### config.mk
export PLATFORM = ihp-sg13g2
export DESIGN_NAME = mux_8x1_rr_arbiter
export DESIGN_NICKNAME = d
export VERILOG_FILES = /design/src/rtl/mux_8x1_rr_arbiter.sv
export SDC_FILE = /design/constraint.sdc
export NUM_CORES = 1
export LEC_CHECK = 0
export BUFFER_PORTS_ARGS = -buffer_cell sg13g2_buf_2
export CAP_MARGIN = 20
export CORE_MARGIN = 22
export CORE_UTILIZATION = 65
export DETAILED_ROUTE_END_ITERATION = 8
export GPL_TIMING_DRIVEN = 0
export PLACE_DENSITY_LB_ADDON = 0.05
export SYNTH_ARGS = -nofsm -noshare
export SYNTH_HDL_FRONTEND = slang
export SYNTH_SLANG_ARGS = --single-unit
### constraint.sdc
create_clock -name clk -period 3.6 [get_ports clk]
set_input_delay 0.36 -clock clk [delete_from_list [all_inputs] [get_ports clk]]
set_output_delay 0.36 -clock clk [all_outputs]
set_load 0.05 [all_outputs]
### src/rtl/mux_8x1_rr_arbiter.sv
`default_nettype none
// +--------------------------------------------------------------------------+
// | Module   : mux_8x1_rr_arbiter                                            |
// | Purpose  : Round-robin arbiter granting one 8:1 mux datapath to 8 users. |
// | Option   : MUX_ARB_BURST_LIMIT_EN caps a tenure at MAX_BEATS cycles.     |
// | Revision : 1.0                                                           |
// +--------------------------------------------------------------------------+
module mux_8x1_rr_arbiter #(
  parameter int MAX_BEATS = 16
) (
  input  logic       clk,
  input  logic       rst,
  input  logic [7:0] req_i,
  input  logic       done_i,
  output logic [7:0] gnt_o,
  output logic       gnt_valid_o,
  output logic [2:0] sel_o
);

  typedef enum logic [0:0] {
    IDLE  = 1'b0,
    GRANT = 1'b1
  } state_t;

  state_t     state_q, state_d;
  logic [7:0] gnt_q, gnt_d;
  logic       gnt_valid_q, gnt_valid_d;
  logic [2:0] sel_q, sel_d;
  logic [2:0] ptr_q, ptr_d;

  logic       win_found;
  logic [2:0] win_idx;
  logic       beat_limit;

  // Rotating priority search: first requester at or above ptr, modulo 8.
  always_comb begin
    win_found = 1'b0;
    win_idx   = ptr_q;
    for (int k = 0; k < 8; k++) begin
      if (!win_found && req_i[3'(ptr_q + 3'(k))]) begin
        win_found = 1'b1;
        win_idx   = 3'(ptr_q + 3'(k));
      end
    end
  end

`ifdef MUX_ARB_BURST_LIMIT_EN
  logic [7:0] beat_q, beat_d;

  always_comb begin
    beat_d = beat_q;
    if (state_q == IDLE) begin
      beat_d = 8'd0;
    end else begin
      beat_d = beat_q + 8'd1;
    end
  end

  always_ff @(posedge clk) begin
    if (rst) begin
      beat_q <= 8'd0;
    end else begin
      beat_q <= beat_d;
    end
  end

  assign beat_limit = (beat_q == 8'(MAX_BEATS - 1));
`else
  logic [7:0] unused_max_beats;
  assign unused_max_beats = 8'(MAX_BEATS);
  assign beat_limit       = 1'b0;
`endif

  always_comb begin
    state_d     = state_q;
    gnt_d       = gnt_q;
    gnt_valid_d = gnt_valid_q;
    sel_d       = sel_q;
    ptr_d       = ptr_q;
    case (state_q)
      IDLE: begin
        gnt_d       = 8'h00;
        gnt_valid_d = 1'b0;
        if (win_found) begin
          state_d     = GRANT;
          gnt_d       = 8'(1) << win_idx;
          gnt_valid_d = 1'b1;
          sel_d       = win_idx;
          ptr_d       = 3'(win_idx + 3'd1);
        end
      end
      GRANT: begin
        // sel_q holds the grantee index for the whole tenure.
        if (done_i || !req_i[sel_q] || beat_limit) begin
          state_d     = IDLE;
          gnt_d       = 8'h00;
          gnt_valid_d = 1'b0;
        end
      end
      default: begin
        state_d     = IDLE;
        gnt_d       = 8'h00;
        gnt_valid_d = 1'b0;
      end
    endcase
  end

  always_ff @(posedge clk) begin
    if (rst) begin
      state_q     <= IDLE;
      gnt_q       <= 8'h00;
      gnt_valid_q <= 1'b0;
      sel_q       <= 3'd0;
      ptr_q       <= 3'd0;
    end else begin
      state_q     <= state_d;
      gnt_q       <= gnt_d;
      gnt_valid_q <= gnt_valid_d;
      sel_q       <= sel_d;
      ptr_q       <= ptr_d;
    end
  end

  assign gnt_o       = gnt_q;
  assign gnt_valid_o = gnt_valid_q;
  assign sel_o       = sel_q;

endmodule
`default_nettype wire
Yosys cells after proc, flatten, opt, wreduce, memory -nomap -nowiden
Index checks and enable logic that the tools add are counted.
Widths: inputs -> output; s select.
{"block": "totals", "ff_bits": 16, "input_bits": 11, "out_inout_bits": 12}
{"block": "classes", "add_sub_neg": 8, "magnitude_cmp": 9, "n_eq_ne": 1, "shift": 1, "n_mux": 41, "bitwise_logic": 1, "reduce_logical": 17}
{"op": "$lt 3x4->1 const B", "count": 9}
{"op": "$bmux 1 s3", "count": 9}
{"op": "$mux 3", "count": 7}
{"op": "$mux 1", "count": 20}
{"op": "$mux 8", "count": 2}
{"op": "$pmux 8 s2", "count": 1}
{"op": "$add 3x3->3 const B", "count": 4}
{"op": "$logic_not 1->1", "count": 8}
{"op": "$shl 1x3->8 const A", "count": 1}
{"op": "$logic_and 1x1->1", "count": 7}
{"op": "$add 3x1->3 const B", "count": 2}
{"op": "$add 3x2->3 const B", "count": 2}
{"op": "$pmux 1 s2", "count": 2}
{"op": "$ne 2x1->1 const B", "count": 1}
{"op": "$reduce_and 2->1", "count": 1}
{"op": "$logic_or 1x1->1", "count": 1}
{"op": "$not 1->1", "count": 1}

Depth between registers and ports, before layout
{"block": "depth", "depth_word": 27, "ltp_mapped": 11, "ltp_nobuf": 9}

Worst setup path before layout
Ideal clock, no wire load.
{"block": "synth_path", "path_type": "input-to-reg", "startpoint": "input req_i[5]", "endpoint": "register ptr_q[2]", "setup_ps": 123, "arrival_ps": 1615, "path_slack_ps": 1862, "stages": 10, "path_cell_list": "buf_2 > mux4_1 > mux2_1 > or3_1 > o21ai_1 > or2_2 > nor2_2 > mux2_2 > xor2_1 > a21oi_1"}
{"block": "synth_via", "elab_chain_cells": 25, "word_cells_on_any_way": 47, "cone_classes": "add/sub: 1; mux: 31; reduce/logical: 15"}
{"element": "from (decl)", "line": "13", "source": "input logic [7:0] req_i,"}
{"element": "$bmux 1 s3", "line": "40", "source": "if (!win_found && req_i[3'(ptr_q + 3'(k))]) begin"}
{"element": "$mux 1 (not written as such)", "line": "40"}
{"element": "$mux 1", "line": "40"}
{"element": "$logic_not 1->1", "line": "40"}
{"element": "$logic_and 1x1->1", "line": "40"}
{"element": "$mux 1", "line": "40"}
{"element": "$logic_not 1->1", "line": "40"}
{"element": "$logic_and 1x1->1", "line": "40"}
{"element": "[... 9 more ...]"}
{"element": "$mux 1", "line": "40"}
{"element": "$logic_not 1->1", "line": "40"}
{"element": "$logic_and 1x1->1", "line": "40"}
{"element": "$mux 1", "line": "40"}
{"element": "$logic_not 1->1", "line": "40"}
{"element": "$logic_and 1x1->1", "line": "40"}
{"element": "$mux 3 or $mux 1 (tied branches)", "line": "40"}
{"element": "$add 3x1->3 or $reduce_and 2->1 (tied branches)"}
{"element": "to (signal assigned)", "line": "120", "source": "ptr_q <= ptr_d;"}
{"element": "to (decl)", "line": "29", "source": "logic [2:0] ptr_q, ptr_d;"}
Parallel ways exist; a longest one is shown, timed or not. The select of a mux whose other input is x is not followed.
A chain may end at the register's enable or synchronous reset.

Worst setup path after layout
{"block": "layout_path", "startpoint": "register ptr_q[1]", "endpoint": "register ptr_q[2]"}
{"block": "layout_via", "elab_chain_cells": 25, "word_cells_on_any_way": 54, "cone_classes": "add/sub: 8; mux: 31; reduce/logical: 15"}
{"element": "parallel branches: the longest is 25 deep, another holds $add 3x1->3"}
Parallel ways; which one is timed is not known. The select of a mux whose other input is x is not followed.

==> out/metrics.yaml <==
finClkSkew_ps: 4.19
wl_per_cell_um: 27.3
status: "complete, no violations"
ir_drop_v: 0.00303
seq_power_share_pct: 26.5
placedInstanceArea_um2: 3850
yosys_warnings: 1
dp.cells: 301
p_clk_share_pct: 6.7
sw_frac_of_total_pct: 42.6
max_freq_mhz: 422
fanout_violations: 0
drive_gt1_share_pct: 14.7
antenna_left: 0
layout_common_cells: "33 x nor2_1, 31 x buf_1, 28 x buf_2, 20 x o21ai_1, 19 x a21oi_1"
synth_top_area_share_pct: 23.1
ys_ff_latch: 16
grt_antenna_before_repair: 0
synth_top_area_cell: "dfrbpq_1"
antenna_cells: 0
drtPass1Iterations: 5
grt_max_degree: 9
die_y_um: 116
worst_ep_required_time_ps: 3640
synth.distinct_cells: 36
area_growth_pct: 15.9
p_leak_nw: 83.9
whs_endpoint: "gnt_o[7]"
cts-resized-gates: 0
hold_buffers: 0
clock_path_buffers: 2
p_comb_share_pct: 66.8
ys.flop_type: "dfrbpq_1"
critPathMostFrequentCell: "buf_1"
htree_levels: 2
gp_congestion: 0.521
path_max_fanout: 8
fp.dieW_um: 116
nets: 319
tap_cells: 0
dp_hpwl_mm: 6.81
rows: 18
syn_inst: 242
reg2reg_from: "ptr_q[1]"
grt_pass1_vias: 2099
power_density_nw_per_um2: 337
slew_headroom_pct: 89.2
max_stage_delay_ps: 250
coreArea_um2: 4900
worstSkewPairLatency_ps: 180
numCtsBuffers: 5
grt.total_usage_pct: 8.86
utilization_pct: 80.1
rsz0062_at_grt: "no"
worst_pin_slew_ps: 270
cp_top_family: "buffers and inverters"
power.internal_mw: 0.760
reg2reg_depth: 14
clkTransAtPathRegs_ps: 30
crit_arrival_ps: 2410
vias_per_cell: 7.09
end_kind: "flop"
port_buffers: 21
hold_path.class: "reg -> reg"
r2r_end: "ptr_q[2]"
dieArea_um2: 13500
final.min_clock_period_ps: 2370
criticalPathCategory: "reg -> reg"
start_kind: "flop"
drt-total-wl_mm: 8.36
crit_chain: "buf_16 > buf_1 > buf_1 > buf_1 > buf_2 > buf_1 > a22oi_1 > o21ai_1 > nor2_1 > a221oi_1 > or2_1 > a221oi_1 > xor2_1 > a21oi_1"
routed-via-count: 2171
first_iter_violations: 296
final_common_cell: "nor2_1"
final-setup-viol-count: 0
start_util_pct: 69.1
cap_violations: 0
hp-start: "gnt_o[7]"
avgSynthCellArea_um2: 14.0
hold_violations: 0
drc: 0
reg2reg_slack_ps: 1230
post-cts-setup-buffer-count: 0
slew_viol_final: 0
synthTopCellsByArea: "dfrbpq_1 23%, mux4_1 11%, mux2_1 8.6%, nor2_1 7.1%, o21ai_1 5.4%"
fin_area_um2: 3930
grt_pass1_wl_mm: 13.8
instances_no_fill: 306
ios: 23
finalCritPeriodShare_pct: 65.8
p_switching_mw: 0.564
setup_tns_ps: 0
root_buffer: "buf_4"
seq_area_frac_synth_pct: 23.1
min_delay_path_depth: 2
cp_slowest_cell: "dfrbpq_1"
synthesis.area_um2: 3390
tritoncts: "built"
grt-ovfl-total: 0
cts_sinks: 16
crit_buf_inv: 6
-- worst max path at each step --
stage / end / cells past startpoint / start / slack, ps
finish: ptr_q[2] / 14 / ptr_q[1] / 1230
global route: sel_o[2] / 14 / ptr_q[1] / 1100
CTS: ptr_q[2] / 14 / ptr_q[1] / 1300
detailed placement: sel_o[2] / 14 / ptr_q[1] / 1320
global placement: ptr_q[2] / 11 / req_i[5] / 1570
floorplan: ptr_q[2] / 10 / req_i[5] / 1860
-- flip-flops by register name, summed over array words and instances (netlist names) --
register,count
gnt_o,8
gnt_valid_o,1
ptr_q,3
sel_o,3
state_q,1
-- tightest hold or removal path, delay by kind of cell, from the launching register on --
family             cells  cell delay (ps)
and+or+nand+nor        1               40
DFF                    1              180
AOI/OAI and AO/OA      1               80
-- final cells by class --
type,instances,area [um^2]
clock buffers,5,72.6
tie cells,16,116
inverters,8,45.4
fillers,220,973
flip-flops and latches,16,784
repair buffers,44,357
plain buffers,20,234
multi-input cells,197,2320
-- power groups by stage --
| stage | combinational, mW | sequential [mW] | clock (mW) |
|---|---|---|---|
| after floorplan | 0.602 | 0.414 | 0 |
| after global placement | 0.807 | 0.352 | 0 |
| after detailed placement | 0.858 | 0.353 | 0 |
| after CTS | 0.863 | 0.351 | 0.0913 |
| after global routing | 0.949 | 0.355 | 0.0984 |
| final | 0.884 | 0.351 | 0.0891 |
-- through the flow --
step | setup slack [ps] | hold slack, ps | power (mW)
after global routing | 1100 | 334 | 1.40
after CTS | 1300 | 324 | 1.31
final | 1230 | 326 | 1.32
after floorplan | 1860 | 380 | 1.02
after detailed placement | 1320 | 312 | 1.21
after global placement | 1570 | 298 | 1.16
-- cells in the mapped netlist, types with 3 or more instances --
cell      instances
buf_4             3
dfrbpq_1         16
or2_1             5
mux4_1           10
a22oi_1          13
mux2_1           16
nor2_1           33
xnor2_1           3
o21ai_1          20
nand3b_1          4
nand2_1          12
a221oi_1          9
nor2b_1          10
nor4_1            7
inv_1             7
and2_1            4
buf_2             7
buf_1             8
nand2b_1         11
nand4_1           3
a21oi_1          19
nor3_1            6
-- cells by family after synthesis --
family,after synthesis,synth area share [%]
simple gates,102,26.6
compound gates,64,19.6
buf+inv,28,8.25
mux,27,20.4
flops,16,23.1
xor+xnor,4,1.71
other cells,1,0.214
-- routing by layer --
| layer | share of wire [%] | vias up | routed length (um) | global-route usage [%] |
|---|---|---|---|---|
| Metal4 | 8.4 | 5 | 700 | 0.418 |
| Metal1 | - | 1021 | - | - |
| Metal3 | 45 | 161 | 3740 | 13.8 |
| Metal5 | 0.55 | - | 46 | 0 |
| Metal2 | 46 | 984 | 3880 | 22.3 |
(Power assumes the default switching activity.)
